==> config.mk <==
export PLATFORM = ihp-sg13g2
export DESIGN_NAME = da_dct_row_seq_flat
export DESIGN_NICKNAME = d
export VERILOG_FILES = /design/src/rtl/da_dct_row_seq_if.sv /design/src/rtl/da_dct_row_seq.sv /design/src/flat_wrapper.sv
export SDC_FILE = /design/constraint.sdc
export NUM_CORES = 1
export LEC_CHECK = 0
export BUFFER_PORTS_ARGS = -buffer_cell sg13g2_buf_2
export CORE_MARGIN = 24
export CORE_UTILIZATION = 59
export CTS_CLUSTER_SIZE = 7
export DETAILED_ROUTE_END_ITERATION = 6
export PLACE_DENSITY = 0.87
export SYNTH_ARGS = -nofsm -noshare
export SYNTH_HDL_FRONTEND = slang
export SYNTH_SLANG_ARGS = --single-unit
==> constraint.sdc <==
create_clock -name clk -period 3 [get_ports clk]
set_input_delay 0.45 -clock clk [delete_from_list [all_inputs] [get_ports clk]]
set_output_delay 0.45 -clock clk [all_outputs]
set_load 0.02 [all_outputs]
==> src/rtl/da_dct_row_seq_if.sv <==
// da_dct_row_seq_if: handshake, sample, ROM and coefficient signals of the
// bit-serial DA DCT sequencer. The master modport is the sequencer's view;
// the slave modport is the surrounding system (sample buffer, ROM, RLE stage).
interface da_dct_row_seq_if #(
    parameter int DATA_W = 16,
    parameter int ROM_W  = 16,
    parameter int OUT_W  = 16
);
    logic                     in_valid;
    logic                     in_ready;
    logic signed [DATA_W-1:0] x0;
    logic signed [DATA_W-1:0] x1;
    logic signed [DATA_W-1:0] x2;
    logic signed [DATA_W-1:0] x3;
    logic [2:0]               rom_addr;
    logic                     rom_cs;
    logic signed [ROM_W-1:0]  rom_data;
    logic                     out_valid;
    logic                     out_ready;
    logic signed [OUT_W-1:0]  out_data;
    logic                     busy;

    modport master (
        input  in_valid, x0, x1, x2, x3, rom_data, out_ready,
        output in_ready, rom_addr, rom_cs, out_valid, out_data, busy
    );

    modport slave (
        output in_valid, x0, x1, x2, x3, rom_data, out_ready,
        input  in_ready, rom_addr, rom_cs, out_valid, out_data, busy
    );
endinterface

==> src/rtl/da_dct_row_seq.sv <==
// da_dct_row_seq: bit-serial distributed-arithmetic sequencer producing one
// 4-point DCT coefficient. Latches four signed samples, walks their bit
// slices MSB-first, addresses an offset-binary coefficient ROM once per bit
// and shift-accumulates the returned words.
// Optional feature: define DA_SAT_EN to saturate the output to the signed
// OUT_W range instead of wrapping (truncating) it.
module da_dct_row_seq #(
    parameter int DATA_W  = 16,
    parameter int ROM_W   = 16,
    parameter int ACC_W   = 33,
    parameter int OUT_W   = 16,
    parameter int FRAC_SH = 0
) (
    input  logic             clk,
    input  logic             rst_n,
    da_dct_row_seq_if.master bus
);
    localparam int            JW    = (DATA_W > 1) ? $clog2(DATA_W) : 1;
    localparam logic [JW-1:0] J_MSB = JW'(DATA_W - 1);

`ifdef DA_SAT_EN
    localparam logic signed [ACC_W-1:0] SAT_MAX =
        {{(ACC_W-OUT_W+1){1'b0}}, {(OUT_W-1){1'b1}}};
    localparam logic signed [ACC_W-1:0] SAT_MIN =
        {{(ACC_W-OUT_W+1){1'b1}}, {(OUT_W-1){1'b0}}};
`endif

    typedef enum logic [1:0] {
        IDLE = 2'd0,
        ITER = 2'd1,
        OUT  = 2'd2
    } state_t;

    state_t                   state_q, state_d;
    logic signed [DATA_W-1:0] x0_q, x0_d;
    logic signed [DATA_W-1:0] x1_q, x1_d;
    logic signed [DATA_W-1:0] x2_q, x2_d;
    logic signed [DATA_W-1:0] x3_q, x3_d;
    logic [JW-1:0]            j_q, j_d;
    logic signed [ACC_W-1:0]  acc_q, acc_d;
    logic signed [OUT_W-1:0]  out_q, out_d;

    logic signed [ACC_W-1:0]  rom_ext;
    logic signed [ACC_W-1:0]  term;
    logic signed [ACC_W-1:0]  acc_sh;
    logic [2:0]               rom_addr_c;
    logic                     in_ready_c;
    logic                     rom_cs_c;
    logic                     out_valid_c;
    logic                     busy_c;

    // Scale the finished accumulator down by FRAC_SH and fit it to OUT_W.
    function automatic logic signed [OUT_W-1:0] shape_out(input logic signed [ACC_W-1:0] a);
`ifdef DA_SAT_EN
        logic signed [ACC_W-1:0] s;
        s = a >>> FRAC_SH;
        if (s > SAT_MAX) begin
            return SAT_MAX[OUT_W-1:0];
        end
        if (s < SAT_MIN) begin
            return SAT_MIN[OUT_W-1:0];
        end
        return s[OUT_W-1:0];
`else
        return OUT_W'(a >>> FRAC_SH);
`endif
    endfunction

    // Next state, datapath update and state-decoded outputs.
    always_comb begin
        state_d     = state_q;
        x0_d        = x0_q;
        x1_d        = x1_q;
        x2_d        = x2_q;
        x3_d        = x3_q;
        j_d         = j_q;
        acc_d       = acc_q;
        out_d       = out_q;
        rom_ext     = '0;
        term        = '0;
        acc_sh      = '0;
        rom_addr_c  = 3'b000;
        in_ready_c  = 1'b0;
        rom_cs_c    = 1'b0;
        out_valid_c = 1'b0;
        busy_c      = 1'b0;

        unique case (state_q)
            IDLE: begin
                in_ready_c = 1'b1;
                if (bus.in_valid) begin
                    x0_d    = bus.x0;
                    x1_d    = bus.x1;
                    x2_d    = bus.x2;
                    x3_d    = bus.x3;
                    acc_d   = '0;
                    j_d     = J_MSB;
                    state_d = ITER;
                end
            end

            ITER: begin
                rom_cs_c = 1'b1;
                busy_c   = 1'b1;
                // Offset-binary addressing: x0's bit selects the sign of the
                // ROM word, the other three bits are taken relative to it.
                rom_addr_c = {x1_q[j_q] ^ x0_q[j_q],
                              x2_q[j_q] ^ x0_q[j_q],
                              x3_q[j_q] ^ x0_q[j_q]};
                rom_ext = {{(ACC_W-ROM_W){bus.rom_data[ROM_W-1]}}, bus.rom_data};
                term    = x0_q[j_q] ? -rom_ext : rom_ext;
                acc_sh  = acc_q <<< 1;
                // The sign-bit slice carries negative weight.
                acc_d   = (j_q == J_MSB) ? (acc_sh - term) : (acc_sh + term);
                if (j_q == '0) begin
                    out_d   = shape_out(acc_d);
                    state_d = OUT;
                end else begin
                    j_d = j_q - JW'(1);
                end
            end

            OUT: begin
                out_valid_c = 1'b1;
                busy_c      = 1'b1;
                if (bus.out_ready) begin
                    state_d = IDLE;
                end
            end

            default: begin
                state_d = IDLE;
            end
        endcase
    end

    // State, latched samples, bit counter, accumulator and output register.
    always_ff @(posedge clk or negedge rst_n) begin
        if (!rst_n) begin
            state_q <= IDLE;
            x0_q    <= '0;
            x1_q    <= '0;
            x2_q    <= '0;
            x3_q    <= '0;
            j_q     <= '0;
            acc_q   <= '0;
            out_q   <= '0;
        end else begin
            state_q <= state_d;
            x0_q    <= x0_d;
            x1_q    <= x1_d;
            x2_q    <= x2_d;
            x3_q    <= x3_d;
            j_q     <= j_d;
            acc_q   <= acc_d;
            out_q   <= out_d;
        end
    end

    assign bus.in_ready  = in_ready_c;
    assign bus.rom_cs    = rom_cs_c;
    assign bus.rom_addr  = rom_addr_c;
    assign bus.out_valid = out_valid_c;
    assign bus.out_data  = out_q;
    assign bus.busy      = busy_c;
endmodule

==> src/flat_wrapper.sv <==
// flat-port wrapper written by rule: the top's interface ports become plain ports
module da_dct_row_seq_flat 
#(
    parameter int DATA_W  = 16,
    parameter int ROM_W   = 16,
    parameter int ACC_W   = 33,
    parameter int OUT_W   = 16,
    parameter int FRAC_SH = 0
)
  (clk, rst_n, bus_in_valid, bus_x0, bus_x1, bus_x2, bus_x3, bus_rom_data, bus_out_ready, bus_in_ready, bus_rom_addr, bus_rom_cs, bus_out_valid, bus_out_data, bus_busy);
  da_dct_row_seq_if #(.DATA_W(DATA_W), .ROM_W(ROM_W), .OUT_W(OUT_W)) bus_i ();
  input  logic clk;
  input  logic rst_n;
  input wire logic [$bits(bus_i.in_valid)-1:0] bus_in_valid;
  input wire logic [$bits(bus_i.x0)-1:0] bus_x0;
  input wire logic [$bits(bus_i.x1)-1:0] bus_x1;
  input wire logic [$bits(bus_i.x2)-1:0] bus_x2;
  input wire logic [$bits(bus_i.x3)-1:0] bus_x3;
  input wire logic [$bits(bus_i.rom_data)-1:0] bus_rom_data;
  input wire logic [$bits(bus_i.out_ready)-1:0] bus_out_ready;
  output wire logic [$bits(bus_i.in_ready)-1:0] bus_in_ready;
  output wire logic [$bits(bus_i.rom_addr)-1:0] bus_rom_addr;
  output wire logic [$bits(bus_i.rom_cs)-1:0] bus_rom_cs;
  output wire logic [$bits(bus_i.out_valid)-1:0] bus_out_valid;
  output wire logic [$bits(bus_i.out_data)-1:0] bus_out_data;
  output wire logic [$bits(bus_i.busy)-1:0] bus_busy;
  assign bus_i.in_valid = bus_in_valid;
  assign bus_i.x0 = bus_x0;
  assign bus_i.x1 = bus_x1;
  assign bus_i.x2 = bus_x2;
  assign bus_i.x3 = bus_x3;
  assign bus_i.rom_data = bus_rom_data;
  assign bus_i.out_ready = bus_out_ready;
  assign bus_in_ready = bus_i.in_ready;
  assign bus_rom_addr = bus_i.rom_addr;
  assign bus_rom_cs = bus_i.rom_cs;
  assign bus_out_valid = bus_i.out_valid;
  assign bus_out_data = bus_i.out_data;
  assign bus_busy = bus_i.busy;
  da_dct_row_seq #(.DATA_W(DATA_W), .ROM_W(ROM_W), .ACC_W(ACC_W), .OUT_W(OUT_W), .FRAC_SH(FRAC_SH)) u_core (.clk(clk), .rst_n(rst_n), .bus(bus_i));
endmodule
==> ihp-sg13g2_excerpts/config.mk <==
# Excerpt of ihp-sg13g2/config.mk
# The design's config.mk overrides what is set with ?=.
export DONT_USE_CELLS += \
sg13g2_lgcp_1 \
sg13g2_sighold \
sg13g2_slgcp_1 \
sg13g2_dfrbp_2
export CORE_MARGIN ?= 17.5
export PLACE_DENSITY ?= 0.65
export MIN_ROUTING_LAYER    ?= Metal2
export MAX_ROUTING_LAYER    ?= Metal5
==> ihp-sg13g2_excerpts/tech.lef <==
# Excerpt of ihp-sg13g2/lef/sg13g2_tech.lef
LAYER Metal1
  TYPE ROUTING ;
  DIRECTION HORIZONTAL ;
  PITCH 0.42 ;
  WIDTH 0.16 ;
END Metal1
LAYER Metal2
  TYPE ROUTING ;
  DIRECTION VERTICAL ;
  PITCH 0.48 ;
  WIDTH 0.20 ;
END Metal2
LAYER Metal3
  TYPE ROUTING ;
  DIRECTION HORIZONTAL ;
  PITCH 0.42 ;
  WIDTH 0.20 ;
END Metal3
LAYER Metal4
  TYPE ROUTING ;
  DIRECTION VERTICAL ;
  PITCH 0.48 ;
  WIDTH 0.20 ;
END Metal4
LAYER Metal5
  TYPE ROUTING ;
  DIRECTION HORIZONTAL ;
  PITCH 0.42 ;
  WIDTH 0.20 ;
END Metal5
# Excerpt of ihp-sg13g2/lef/sg13g2_stdcell.lef
SITE CoreSite
  CLASS CORE ;
  SIZE 0.48 BY 3.78 ;
END CoreSite
==> ihp-sg13g2_excerpts/setRC.tcl <==
# Excerpt of ihp-sg13g2/setRC.tcl
# Resistance in kohm and capacitance in pF, per um of wire. Final timing uses extracted values instead.
set_layer_rc -layer Metal2 -resistance 2.53519E-03 -capacitance 1.69121E-04
set_layer_rc -layer Metal3 -resistance 1.54329E-03 -capacitance 1.82832E-04
set_layer_rc -layer Metal4 -resistance 6.31424E-04 -capacitance 1.66454E-04
set_layer_rc -layer Metal5 -resistance 6.84051E-04 -capacitance 8.57431E-05
set_wire_rc -signal -resistance 2.07259E-03 -capacitance 1.73072E-04
set_wire_rc -clock -resistance 2.48603E-03 -capacitance 1.44812E-04
==> ihp-sg13g2_excerpts/cells.lib <==
/* An excerpt, not the whole library; the values are those that the flow read. Cells: for some kinds
   of gate, the type with the most total area after synthesis (run 1). Some cells of the worst setup
   path after layout (run 1) are included. Some of that path's arcs have their delay table, with
   only the index points near the path's slews and loads. Of an arc's conditions, only those that
   set its delay on the path are kept. The other tables are samples, cut to their first index
   points. Other cells, attributes and tables are omitted. */
/* ihp-sg13g2/lib/sg13g2_stdcell_typ_1p20V_25C.lib */
library (sg13g2_stdcell_typ_1p20V_25C) {
  delay_model : table_lookup;
  capacitive_load_unit (1,pf);
  leakage_power_unit : "1pW";
  time_unit : "1ns";
  voltage_unit : "1V";
  nom_temperature : 25;
  nom_voltage : 1.2;
  operating_conditions (sg13g2_stdcell_typ_1p20V_25C) {
    process : 1;
    temperature : 25;
    voltage : 1.2;
  }
  power_lut_template (POWER_7x7ds1) {
    variable_1 : input_transition_time;
    variable_2 : total_output_net_capacitance;
  }
  lu_table_template (TIMING_DELAY_7x7ds1) {
    variable_1 : input_net_transition;
    variable_2 : total_output_net_capacitance;
  }
  power_lut_template (passive_POWER_7x1ds1) {
    variable_1 : input_transition_time;
  }
  cell (sg13g2_a21oi_2) {
    area : 14.5152;
    pin (Y) {
      direction : "output";
      function : "!((A1*A2)+B1)";
      timing () {
        related_pin : "A2";
        timing_sense : negative_unate;
        timing_type : combinational;
        cell_fall (TIMING_DELAY_7x7ds1) {
          index_1 ("0.0186, 0.0966, 0.174");
          index_2 ("0.001, 0.0468");
          values ( \
            "0.0407251, 0.137925", \
            "0.0687005, 0.175312", \
            "0.0866366, 0.20758" \
          );
        }
      }
    }
    pin (A1) {
      direction : "input";
      capacitance : 0.00581304;
      rise_capacitance : 0.00575811;
      fall_capacitance : 0.00586796;
    }
    pin (A2) {
      direction : "input";
      capacitance : 0.00608028;
      rise_capacitance : 0.00617136;
      fall_capacitance : 0.0059892;
    }
    pin (B1) {
      direction : "input";
      capacitance : 0.00564011;
      rise_capacitance : 0.00578165;
      fall_capacitance : 0.00549856;
    }
  }
  cell (sg13g2_buf_1) {
    area : 7.2576;
    pin (X) {
      direction : "output";
      function : "A";
      timing () {
        related_pin : "A";
        timing_sense : positive_unate;
        timing_type : combinational;
        cell_rise (TIMING_DELAY_7x7ds1) {
          index_1 ("0.0186, 0.0966, 0.174");
          index_2 ("0.001, 0.0234, 0.039, 0.0648");
          values ( \
            "0.0497009, 0.115315, 0.158891, 0.230819", \
            "0.0829743, 0.149228, 0.192875, 0.26469", \
            "0.103788, 0.170779, 0.214343, 0.286279" \
          );
        }
      }
    }
    pin (A) {
      direction : "input";
      capacitance : 0.00226339;
      rise_capacitance : 0.00229273;
      fall_capacitance : 0.00223405;
    }
  }
  cell (sg13g2_dfrbpq_1) {
    area : 48.9888;
    cell_leakage_power : 510.516;
    pin (Q) {
      direction : "output";
      function : "IQ";
    }
    pin (CLK) {
      direction : "input";
      capacitance : 0.00276968;
      rise_capacitance : 0.00296935;
      fall_capacitance : 0.00253673;
      internal_power () {
        rise_power (passive_POWER_7x1ds1) {
          index_1 ("0.0186, 0.0966");
          values ( \
            "0.0110468, 0.0106605" \
          );
        }
      }
    }
    pin (D) {
      direction : "input";
      capacitance : 0.00141962;
      rise_capacitance : 0.00140953;
      fall_capacitance : 0.00142972;
    }
    pin (RESET_B) {
      direction : "input";
      capacitance : 0.00508666;
      rise_capacitance : 0.00509659;
      fall_capacitance : 0.00507838;
    }
    ff (IQ,IQN) {
      clear : "RESET_B'";
      clocked_on : "CLK";
      next_state : "D";
    }
  }
  cell (sg13g2_mux2_1) {
    area : 18.144;
    cell_leakage_power : 246.339;
    pin (X) {
      direction : "output";
      function : "(!S*A0)+(S*A1)";
      timing () {
        related_pin : "S";
        timing_sense : positive_unate;
        timing_type : combinational;
        when : "(!A0 * A1)";
        cell_rise (TIMING_DELAY_7x7ds1) {
          index_1 ("0.0186, 0.0966, 0.174, 0.3294");
          index_2 ("0.001, 0.0234");
          values ( \
            "0.0808728, 0.150152", \
            "0.113414, 0.183284", \
            "0.136715, 0.207691", \
            "0.171314, 0.244714" \
          );
        }
      }
      internal_power () {
        related_pin : "S";
        rise_power (POWER_7x7ds1) {
          index_1 ("0.0186, 0.0966, 0.174");
          index_2 ("0.001, 0.0234, 0.039");
          values ( \
            "0.00907677, 0.00945737, 0.00948487", \
            "0.00898543, 0.00934673, 0.00940513", \
            "0.00895423, 0.00924473, 0.00930633" \
          );
        }
      }
    }
    pin (A0) {
      direction : "input";
      capacitance : 0.00278055;
      rise_capacitance : 0.00282301;
      fall_capacitance : 0.00273808;
    }
    pin (A1) {
      direction : "input";
      capacitance : 0.00288461;
      rise_capacitance : 0.0029269;
      fall_capacitance : 0.00284232;
    }
    pin (S) {
      direction : "input";
      capacitance : 0.00505031;
      rise_capacitance : 0.00509659;
      fall_capacitance : 0.00500403;
    }
  }
  cell (sg13g2_nand2_1) {
    area : 7.2576;
    cell_leakage_power : 81.2456;
    pin (Y) {
      direction : "output";
      function : "!(A*B)";
    }
    pin (A) {
      direction : "input";
      capacitance : 0.00288593;
      rise_capacitance : 0.00292764;
      fall_capacitance : 0.00284422;
    }
    pin (B) {
      direction : "input";
      capacitance : 0.00297812;
      rise_capacitance : 0.00309603;
      fall_capacitance : 0.0028602;
    }
  }
  cell (sg13g2_nor2_2) {
    area : 10.8864;
    pin (Y) {
      direction : "output";
      function : "!(A+B)";
      timing () {
        related_pin : "A";
        timing_sense : negative_unate;
        timing_type : combinational;
        cell_rise (TIMING_DELAY_7x7ds1) {
          index_1 ("0.0186, 0.0966, 0.174");
          index_2 ("0.001, 0.0234, 0.039");
          values ( \
            "0.0393946, 0.106203, 0.15156", \
            "0.0627281, 0.136898, 0.183051", \
            "0.0745904, 0.16073, 0.209575" \
          );
        }
      }
    }
    pin (A) {
      direction : "input";
      capacitance : 0.00580332;
      rise_capacitance : 0.0057576;
      fall_capacitance : 0.00584904;
    }
    pin (B) {
      direction : "input";
      capacitance : 0.00560432;
      rise_capacitance : 0.00575112;
      fall_capacitance : 0.00545751;
    }
  }
  cell (sg13g2_o21ai_1) {
    area : 9.072;
    cell_leakage_power : 126.64;
    pin (Y) {
      direction : "output";
      function : "!((A1+A2)*B1)";
      timing () {
        related_pin : "A2";
        timing_sense : negative_unate;
        timing_type : combinational;
        cell_rise (TIMING_DELAY_7x7ds1) {
          index_1 ("0.0186, 0.0966, 0.174");
          index_2 ("0.001, 0.0234");
          values ( \
            "0.0584838, 0.216364", \
            "0.0878974, 0.251992", \
            "0.108542, 0.286795" \
          );
        }
      }
    }
    pin (A1) {
      direction : "input";
      capacitance : 0.00337155;
      rise_capacitance : 0.00346418;
      fall_capacitance : 0.00327892;
    }
    pin (A2) {
      direction : "input";
      capacitance : 0.0033406;
      rise_capacitance : 0.00352754;
      fall_capacitance : 0.00315366;
    }
    pin (B1) {
      direction : "input";
      capacitance : 0.00320963;
      rise_capacitance : 0.00329962;
      fall_capacitance : 0.00311964;
    }
  }
  cell (sg13g2_or2_1) {
    area : 9.072;
    pin (X) {
      direction : "output";
      function : "(A+B)";
      timing () {
        related_pin : "B";
        timing_sense : positive_unate;
        timing_type : combinational;
        cell_fall (TIMING_DELAY_7x7ds1) {
          index_1 ("0.0966, 0.174");
          index_2 ("0.001, 0.0234");
          values ( \
            "0.117977, 0.183621", \
            "0.140645, 0.207804" \
          );
        }
      }
    }
    pin (A) {
      direction : "input";
      capacitance : 0.00246875;
      rise_capacitance : 0.0024593;
      fall_capacitance : 0.00247819;
    }
    pin (B) {
      direction : "input";
      capacitance : 0.00229712;
      rise_capacitance : 0.00234896;
      fall_capacitance : 0.00224527;
    }
  }
  cell (sg13g2_xnor2_1) {
    area : 14.5152;
    cell_leakage_power : 194.767;
    pin (Y) {
      direction : "output";
      function : "!(A^B)";
      timing () {
        related_pin : "B";
        timing_sense : non_unate;
        timing_type : combinational;
        cell_fall (TIMING_DELAY_7x7ds1) {
          index_1 ("0.0186, 0.0966, 0.174");
          index_2 ("0.0234, 0.039");
          values ( \
            "0.137047, 0.201079", \
            "0.173567, 0.238452", \
            "0.204682, 0.272579" \
          );
        }
      }
    }
    pin (A) {
      direction : "input";
      capacitance : 0.00562179;
      rise_capacitance : 0.00565498;
      fall_capacitance : 0.0055886;
    }
    pin (B) {
      direction : "input";
      capacitance : 0.00508831;
      rise_capacitance : 0.00510961;
      fall_capacitance : 0.00506701;
    }
  }
}
# ---- The excerpt's cells in the synthesized netlist (run 1)
# cell n total_area_um2
set synth_cell_usage {}
lappend synth_cell_usage {dfrbpq_1 101 4947.9}
lappend synth_cell_usage {mux2_1 84 1524.1}
lappend synth_cell_usage {o21ai_1 85 771.1}
lappend synth_cell_usage {xnor2_1 40 580.6}
lappend synth_cell_usage {nand2_1 68 493.5}
lappend synth_cell_usage {buf_1 38 275.8}
lappend synth_cell_usage {nor2_2 6 65.3}
lappend synth_cell_usage {or2_1 7 63.5}
lappend synth_cell_usage {a21oi_2 1 14.5}
lappend synth_cell_usage {{types not in the excerpt (29)} 322 3612.1}
lappend synth_cell_usage {total 752 12348.5}

# ---- Slew, load and delay along the final worst setup path (run 1)
# Extracted parasitics: loads include the wires, and delays are computed at the effective capacitance, not at the whole load.
dict set report layout_path_start {
  path_kind {reg2reg}
  launch_clk_at_ns 0.2917
}
# cell pins edges wire_delay_in_ns input_transition_ns output_load_pF cell_delay_ns
set layout_arcs {}
lappend layout_arcs {dfrbpq_1 {CLK to Q} {rise to fall} 0.0000 0.0295 0.0251 0.2178}
lappend layout_arcs {buf_2 {A to X} {fall to fall} 0.0004 0.0828 0.0596 0.1666}
lappend layout_arcs {or2_1 {B to X} {fall to fall} 0.0002 0.0999 0.0136 0.1558}
lappend layout_arcs {nor2_2 {A to Y} {fall to rise} 0.0001 0.0588 0.0189 0.1076}
lappend layout_arcs {buf_1 {A to X} {rise to rise} 0.0004 0.0956 0.0364 0.1848}
lappend layout_arcs {or3_1 {B to X} {rise to rise} 0.0003 0.1540 0.0227 0.1859}
lappend layout_arcs {buf_1 {A to X} {rise to rise} 0.0003 0.1002 0.0315 0.1727}
lappend layout_arcs {a21o_1 {A1 to X} {rise to rise} 0.0005 0.1343 0.0167 0.1789}
lappend layout_arcs {xnor2_1 {B to Y} {rise to fall} 0.0001 0.0810 0.0242 0.1693}
lappend layout_arcs {o21ai_1 {A1 to Y} {fall to rise} 0.0002 0.1558 0.0047 0.1375}
lappend layout_arcs {a21oi_1 {A1 to Y} {rise to fall} 0.0000 0.0929 0.0149 0.1337}
lappend layout_arcs {nor3_1 {B to Y} {fall to rise} 0.0000 0.1096 0.0109 0.1894}
lappend layout_arcs {a21oi_2 {A2 to Y} {rise to fall} 0.0002 0.1726 0.0075 0.1035}
lappend layout_arcs {o21ai_1 {A2 to Y} {fall to rise} 0.0000 0.0767 0.0136 0.1717}
lappend layout_arcs {mux2_1 {S to X} {rise to rise} 0.0002 0.1668 0.0046 0.1459}
lappend layout_arcs {nand3_1 {C to Y} {rise to fall} 0.0000 0.0393 0.0109 0.1246}
lappend layout_arcs {a21o_1 {B1 to X} {fall to fall} 0.0002 0.1188 0.0071 0.1470}
dict set report layout_path_end {
  t_arrival_ns 2.9877
  required_time_ns 3.1766
  path_slack_ns 0.1889
}

==> metrics.log, run 1 <==
INFO  metric outcome = finished with violations
INFO  metric failed_checks = max-fanout violations
INFO  metric wl_metal2 = 14,400 um
INFO  metric sum_of_metal4_wire_segment_lengths_after_detailed_routing = between 2000 and 2500 um
INFO  metric critical_path_required = 3180 ps
INFO  metric avgRoutedWirePerCell = between 30 and 40 um
INFO  metric share_of_the_yosys_chip_area_belonging_to_registers = 0.401
INFO  metric clkLatencyLatePin = about 300 ps
INFO  metric critical_path_depth = 16
INFO  metric finalNetCount = just under 1,000
INFO  metric critPathLaunchType = register
INFO  metric worst_hold_path.endpoint = u_core.bus.out_data[12]
INFO  metric cts.htree.levels = 4
INFO  metric overall_die_height = 193 um
INFO  metric setup_repair_after_global_routing_missed_its_margin = no
INFO  metric setup_total_negative_slack = 0 ps
INFO  metric die_width = approximately 190 um
INFO  metric antenna_violating_nets_left = 0
INFO  metric post-route-drc-count = 0
INFO  metric report.final.slew_viol_count = 0
INFO  metric via_count_of_the_first_global_routing_pass = 6,335
INFO  metric floorplan.initialDensity = 0.611
INFO  metric hpwlAfterDp = 22,300 um
INFO  metric slew_headroom = 0.840
INFO  metric ys_dominant_reg_cell = dfrbpq_1
INFO  metric yosys_top_cell_by_area = dfrbpq_1
INFO  metric max_freq = approximately 0.36 GHz
INFO  metric row_count = 37
INFO  metric n_tap_cell = 0
INFO  metric ys_seq_elements = ~100
INFO  metric grt_start_max_net_pins = 17
INFO  metric period_share = 0.937
INFO  metric syn_to_final_growth = 14.9%
INFO  metric worstSetupEndpointType = register
INFO  metric worst_slew_pin_slew = 401 ps
INFO  metric final_layout_size_suffix_gt1_frac = 0.170
INFO  metric syn_area = 12,300 um^2
INFO  metric cell_with_the_most_instances_after_synthesis = dfrbpq_1
INFO  metric min_period = between 2000 and 3000 ps
INFO  metric worst_r2r_endpoint = u_core.acc_q[14]
INFO  metric cts.clk_slew.worst_paths = 30 ps
INFO  metric grt_usage = 0.102
INFO  metric drtIter0Drc = 538
INFO  metric critical_path.max_stage_delay = 220 ps
INFO  metric netlist.area_leader.share = 0.401
INFO  metric crit_chain = buf_2, or2_1, nor2_2, buf_1, or3_1, buf_1, a21o_1, xnor2_1, o21ai_1, a21oi_1, nor3_1, a21oi_2, o21ai_1, mux2_1, nand3_1, a21o_1
INFO  metric ys_top_cells_by_count = dfrbpq_1, o21ai_1, mux2_1, nand2_1, nor2_1
INFO  metric cts_buffers = 17
INFO  metric yosys.cell_types.count = 38
INFO  metric yosys_warnings = 1
INFO  metric numPortBuffers = 106
INFO  metric postSynthCellCount = 752
INFO  metric insertedDiodeCount = 0
INFO  metric wire_length_reported_by_the_detailed_router = between 20,000 and 30,000 um
INFO  metric grt-ovfl-total = 0
INFO  metric critical_path_class = register to register
INFO  metric clk_root_buffer_cell = buf_8
INFO  metric design.portCount = 107
INFO  metric wl_metal3 = ~12,000 um
INFO  metric timing.reg2reg.worst_path_depth = 16
INFO  metric min_path_cells = 2
INFO  metric timing.rr.start = u_core.j_q[1]
INFO  metric via_cell_ratio = 7.05
INFO  metric synth_area_leaders = dfrbpq_1, mux2_1, o21ai_1
INFO  metric tritoncts_num_sinks = 101
INFO  metric number_of_buffers_on_the_longest_clock_path = 2
INFO  metric arrival = around 3000 ps
INFO  metric final_setup_viols = 0
INFO  metric firstDrtPassIters = 5
INFO  metric crit_path_max_fanout = 7
INFO  metric topRoutingLayerUsed = Metal5
INFO  metric timing.final.hold_violations = 0
INFO  metric clock_tree_from_tritoncts = built
INFO  metric first_pass_grt_wire_length = roughly 44,000 um
INFO  metric hold_path.startpoint = u_core.bus.out_data[12]
INFO  metric reg2reg_setup_slack = between 150 and 200 ps
INFO  metric cp_slowest_cell = dfrbpq_1
INFO  metric gp_congestion = 0.558
INFO  metric syn_area_per_cell = 16.4 um^2
INFO  metric core_area = 20,200 um^2
INFO  metric synth.net_count = 836
INFO  metric max-cap-violations = 0
INFO  metric worst-path-buf-inv = 3
INFO  metric floorplan.die_area = approximately 37,000 um^2
INFO  metric cell_family_with_most_cp_delay = compound AO/OA/AOI/OAI gates
INFO  metric drv_fanout = 1
INFO  metric grt_antenna_before_repair = 0
INFO  metric worstHoldPathType = register to register
INFO  metric finalClockSkew = 9.82 ps
INFO  metric total_number_of_vias = 6,444
## worst register-to-register path, stage delays in order (launching register included)
cell	delay (ps)
dfrbpq_1	220
buf_2	170
or2_1	160
nor2_2	110
buf_1	190
or3_1	190
buf_1	170
a21o_1	180
xnor2_1	170
o21ai_1	140
a21oi_1	130
nor3_1	190
a21oi_2	100
o21ai_1	170
mux2_1	150
nand3_1	120
a21o_1	150
## what timing repair did
item                       CTS  global route
setup buffers                0             9
hold endpoints to repair     0             0
setup endpoints to repair    0            13
hold buffers                 0             0
resized for setup            0             9
## cells in the final DEF (no fill, tap or decap), types with 16 or more instances in the layout
master    Yosys  final
and2_1       17     17
xnor2_1      40     40
nor2_1       62     61
buf_16        1     16
buf_1        38     80
buf_2         6    113
nand2_1      68     68
a221oi_1     18     18
mux2_1       84     84
dfrbpq_1    101    100
nor3_1       22     22
inv_1        26     37
a21oi_1      33     33
o21ai_1      85     85
nand3_1      18     18
## worst max-delay path by stage
stage                          from                       to  slack (ps)
floorplan           bus_rom_data[0]  u_core.bus.out_data[15]         560
global route          u_core.j_q[0]  u_core.bus.out_data[13]           6
finish                u_core.j_q[1]         u_core.acc_q[14]         190
detailed placement    u_core.j_q[0]         u_core.acc_q[14]         170
global placement    bus_rom_data[0]         u_core.acc_q[14]         310
CTS                   u_core.j_q[0]         u_core.acc_q[14]         100
## cells by family (layout without fill, tap and decap cells)
family	count (synthesis)	in the layout	synth area share
DFF	101	101	0.401
buffers and inverters	88	250	0.0636
AOI/OAI and AO/OA	154	154	0.125
xor gates and xnor gates	48	48	0.0564
muxes	95	95	0.157
and+or+nand+nor	266	266	0.197
## metrics by stage
| stage | utilization | hold slack [ps] | cell area (um^2) | instances | worst slack (ps) |
|---|---|---|---|---|---|
| after floorplan | - | 289 | 12300 | 752 | 556 |
| after global placement | 0.656 | 271 | 13300 | 877 | 305 |
| after detailed placement | 0.656 | 278 | 13300 | 877 | 174 |
| after CTS | 0.696 | 287 | 14100 | 905 | 97.6 |
| after global routing | 0.702 | 297 | 14200 | 914 | 5.59 |
| final | 0.702 | 286 | 14200 | 914 | 189 |
## routing by layer
layer / GRT usage / vias up
Metal1: - / 3068
Metal2: 0.266 / 2980
Metal3: 0.147 / 384
Metal4: 0.00772 / 12
Metal5: 0 / -
## layout make-up
class	count	area, um^2
multi-input combinational	563	6640
fill	879	6020
sequential	101	4950
timing repair buffer	194	1630
clock buffer	17	749
inverter	28	156
clock inverter	11	59.9
## sequential cells by signal (all words and copies together) (netlist names)
register             count
u_core.acc_q            15
u_core.bus.out_data     16
u_core.j_q               4
u_core.state_q           2
u_core.x0_q             16
u_core.x1_q             16
u_core.x2_q             16
u_core.x3_q             16
Power of run 1 is not shown: default switching activity piles up to over one toggle a cycle in this logic, so the estimate is an artifact.
==> run 2: changes to the inputs <==
--- a/config.mk
+++ b/config.mk
@@ -7,10 +7,10 @@
 export LEC_CHECK = 0
 export BUFFER_PORTS_ARGS = -buffer_cell sg13g2_buf_2
 export CORE_MARGIN = 24
-export CORE_UTILIZATION = 59
+export CORE_UTILIZATION = 56
 export CTS_CLUSTER_SIZE = 7
 export DETAILED_ROUTE_END_ITERATION = 6
-export PLACE_DENSITY = 0.87
+export PLACE_DENSITY = 0.83
 export SYNTH_ARGS = -nofsm -noshare
 export SYNTH_HDL_FRONTEND = slang
 export SYNTH_SLANG_ARGS = --single-unit
==> constraint.sdc (replaced) <==
create_clock -name clk -period 3 [get_ports clk]
set_input_delay 0.3 -clock clk [delete_from_list [all_inputs] [get_ports clk]]
set_output_delay 0.3 -clock clk [all_outputs]
set_load 0.02 [all_outputs]
==> metrics.log, run 2 (synthesis gave the netlist of run 1 again) <==
INFO  metric timing.final.hold_violations = 0
INFO  metric crit_path_most_repeated_cell = a221oi_1
INFO  metric cts_buffers = 17
INFO  metric worstSetupEndpointType = register
INFO  metric critical_path_class = register to register
INFO  metric worstHoldPathType = input port to register
INFO  metric core_area = 21,300 um^2
INFO  metric grt_start_max_net_pins = 17
INFO  metric critical_path.max_stage_delay = 260 ps
INFO  metric hpwlAfterDp = 21,000 um
INFO  metric syn_to_final_growth = 14.0%
INFO  metric n_tap_cell = 0
INFO  metric critical_path_required = 3170 ps
INFO  metric overall_die_height = 196 um
INFO  metric failed_checks = max-fanout violations
INFO  metric floorplan.initialDensity = 0.580
INFO  metric cts_resized = 0
INFO  metric crit_path_max_fanout = 8
INFO  metric design.portCount = roughly 110
INFO  metric outcome = finished with violations
INFO  metric sum_of_metal4_wire_segment_lengths_after_detailed_routing = ~1100 um
INFO  metric min_period = ~2800 ps
INFO  metric postPlaceCellArea = 13,200 um^2
INFO  metric wl_metal2 = 13,000 um
INFO  metric fillerInstances = a little over 1,000
INFO  metric clock_tree_from_tritoncts = built
INFO  metric insertedDiodeCount = 0
INFO  metric avgRoutedWirePerCell = slightly below 30 um
INFO  metric drv_fanout = 1
INFO  metric final_setup_viols = 0
INFO  metric layout_common_cells = buf_2, dfrbpq_1, o21ai_1
INFO  metric row_count = 38
INFO  metric cts.htree.levels = 4
INFO  metric wire_length_reported_by_the_detailed_router = 26,800 um
INFO  metric gp_congestion = 0.552
INFO  metric final_worst_setup_slack = 211 ps
INFO  metric numPortBuffers = 106
INFO  metric finished_layout_cells = 905
INFO  metric finalClockSkew = 6.91 ps
INFO  metric finalNetCount = 980
INFO  metric grt_usage = 0.0918
INFO  metric max_freq = 0.359 GHz
INFO  metric number_of_buffers_on_the_longest_clock_path = 2
INFO  metric critPathLaunchType = register
INFO  metric final_common_cell = buf_2
INFO  metric cp_slowest_cell = dfrbpq_1
INFO  metric arrival = 2960 ps
INFO  metric firstDrtPassIters = 4
INFO  metric multi_input_comb_area = 6620 um^2
INFO  metric die_width = 196 um
INFO  metric floorplan.die_area = 38,600 um^2
INFO  metric post-route-drc-count = 0
INFO  metric via_count_of_the_first_global_routing_pass = 6,179
INFO  metric grt-ovfl-total = 0
INFO  metric wl_metal3 = 12,700 um
INFO  metric worst_setup_slack_after_placement = 256 ps
INFO  metric grt_antenna_before_repair = 0
INFO  metric first_pass_grt_wire_length = 41,200 um
INFO  metric slew_headroom = 0.778
INFO  metric crit_chain = buf_1, mux2_1, nor2_2, buf_1, nor3_2, or4_1, a221oi_1, a221oi_1, buf_2, nor4_2, nor4_2, a221oi_1, o21ai_1, a221oi_1, xnor2_1, o21ai_1
INFO  metric max-cap-violations = 0
INFO  metric report.final.slew_viol_count = 0
INFO  metric dpl.cell_count = 873
INFO  metric final-seq-area = ~5000 um^2
INFO  metric period_share = 0.930
INFO  metric drtIter0Drc = 505
INFO  metric tritoncts_num_sinks = 101
INFO  metric clk_root_buffer_cell = buf_8
INFO  metric cts.clk_slew.worst_paths = 30 ps
INFO  metric worst_slew_pin_slew = between 500 and 600 ps
INFO  metric antenna_violating_nets_left = 0
INFO  metric total_number_of_vias = around 6,000
INFO  metric clkLatencyLatePin = 290 ps
INFO  metric via_cell_ratio = 6.64
INFO  metric postLayoutCellArea = between 10,000 and 15,000 um^2
INFO  metric final_layout_size_suffix_gt1_frac = 0.162
==> run 2: changes by cell type in the layout (fill, tap and decap cells not counted), moves of 2 or more <==
cell	change
buf_1	-5
nor4_2	-2
buf_2	-5
buf_4	+2
nor4_1	+2
==> run 2: per-stage QoR <==
step           setup TNS (ps)  hold WS (ps)   util
2_1_floorplan               0           289      -
3_3_place_gp                0           270  0.621
3_5_place_dp                0           276  0.621
4_1_cts                     0           143  0.659
5_1_grt                 -9.92           141  0.661
6_report                    0           163  0.661
==> run 2: final timing paths <==
kind / start / to / slack (ps) / cells after the start
max: u_core.j_q[2] / u_core.bus.out_data[13] / 210 / 16
max reg2reg: u_core.j_q[2] / u_core.bus.out_data[13] / 210 / 16
min reg2reg: u_core.bus.out_data[9] / u_core.bus.out_data[9] / 280 / 2
min: bus_out_ready / u_core.state_q[1] / 160 / 2
max in group asynchronous: rst_n / u_core.acc_q[0] / 1990 / 4
min in group asynchronous: rst_n / u_core.x2_q[2] / 220 / 1
==> run 2: cell type report <==
cell class                 count  share of cell area
clock inverter                11             0.00425
timing repair buffer         185               0.110
sequential                   101               0.351
multi-input combinational    563               0.470
clock buffer                  17              0.0532
inverter                      28              0.0111
==> run 2: worst max-delay path: cells and delay by family, from the launching register on <==
family                    cells  cell delay (ps)
AOI/OAI and AO/OA             6              850
buffers and inverters         3              490
and+or+nand+nor               5              720
muxes                         1              210
xor gates and xnor gates      1              130
DFF                           1              260
==> run 2: routing by layer <==
| layer | up-vias | part of all wire | track usage |
|---|---|---|---|
| Metal1 | 3041 | - | - |
| Metal2 | 2754 | 0.49 | 0.220 |
| Metal3 | 218 | 0.47 | 0.153 |
| Metal4 | 0 | 0.041 | 0.000797 |
| Metal5 | - | 0 | 0 |
==> run 2: timing repair <==
item                       CTS  global route
setup buffers                0             4
setup endpoints to repair    0             4
hold buffers                 0             0
Power of run 2 is left out for the same reason.
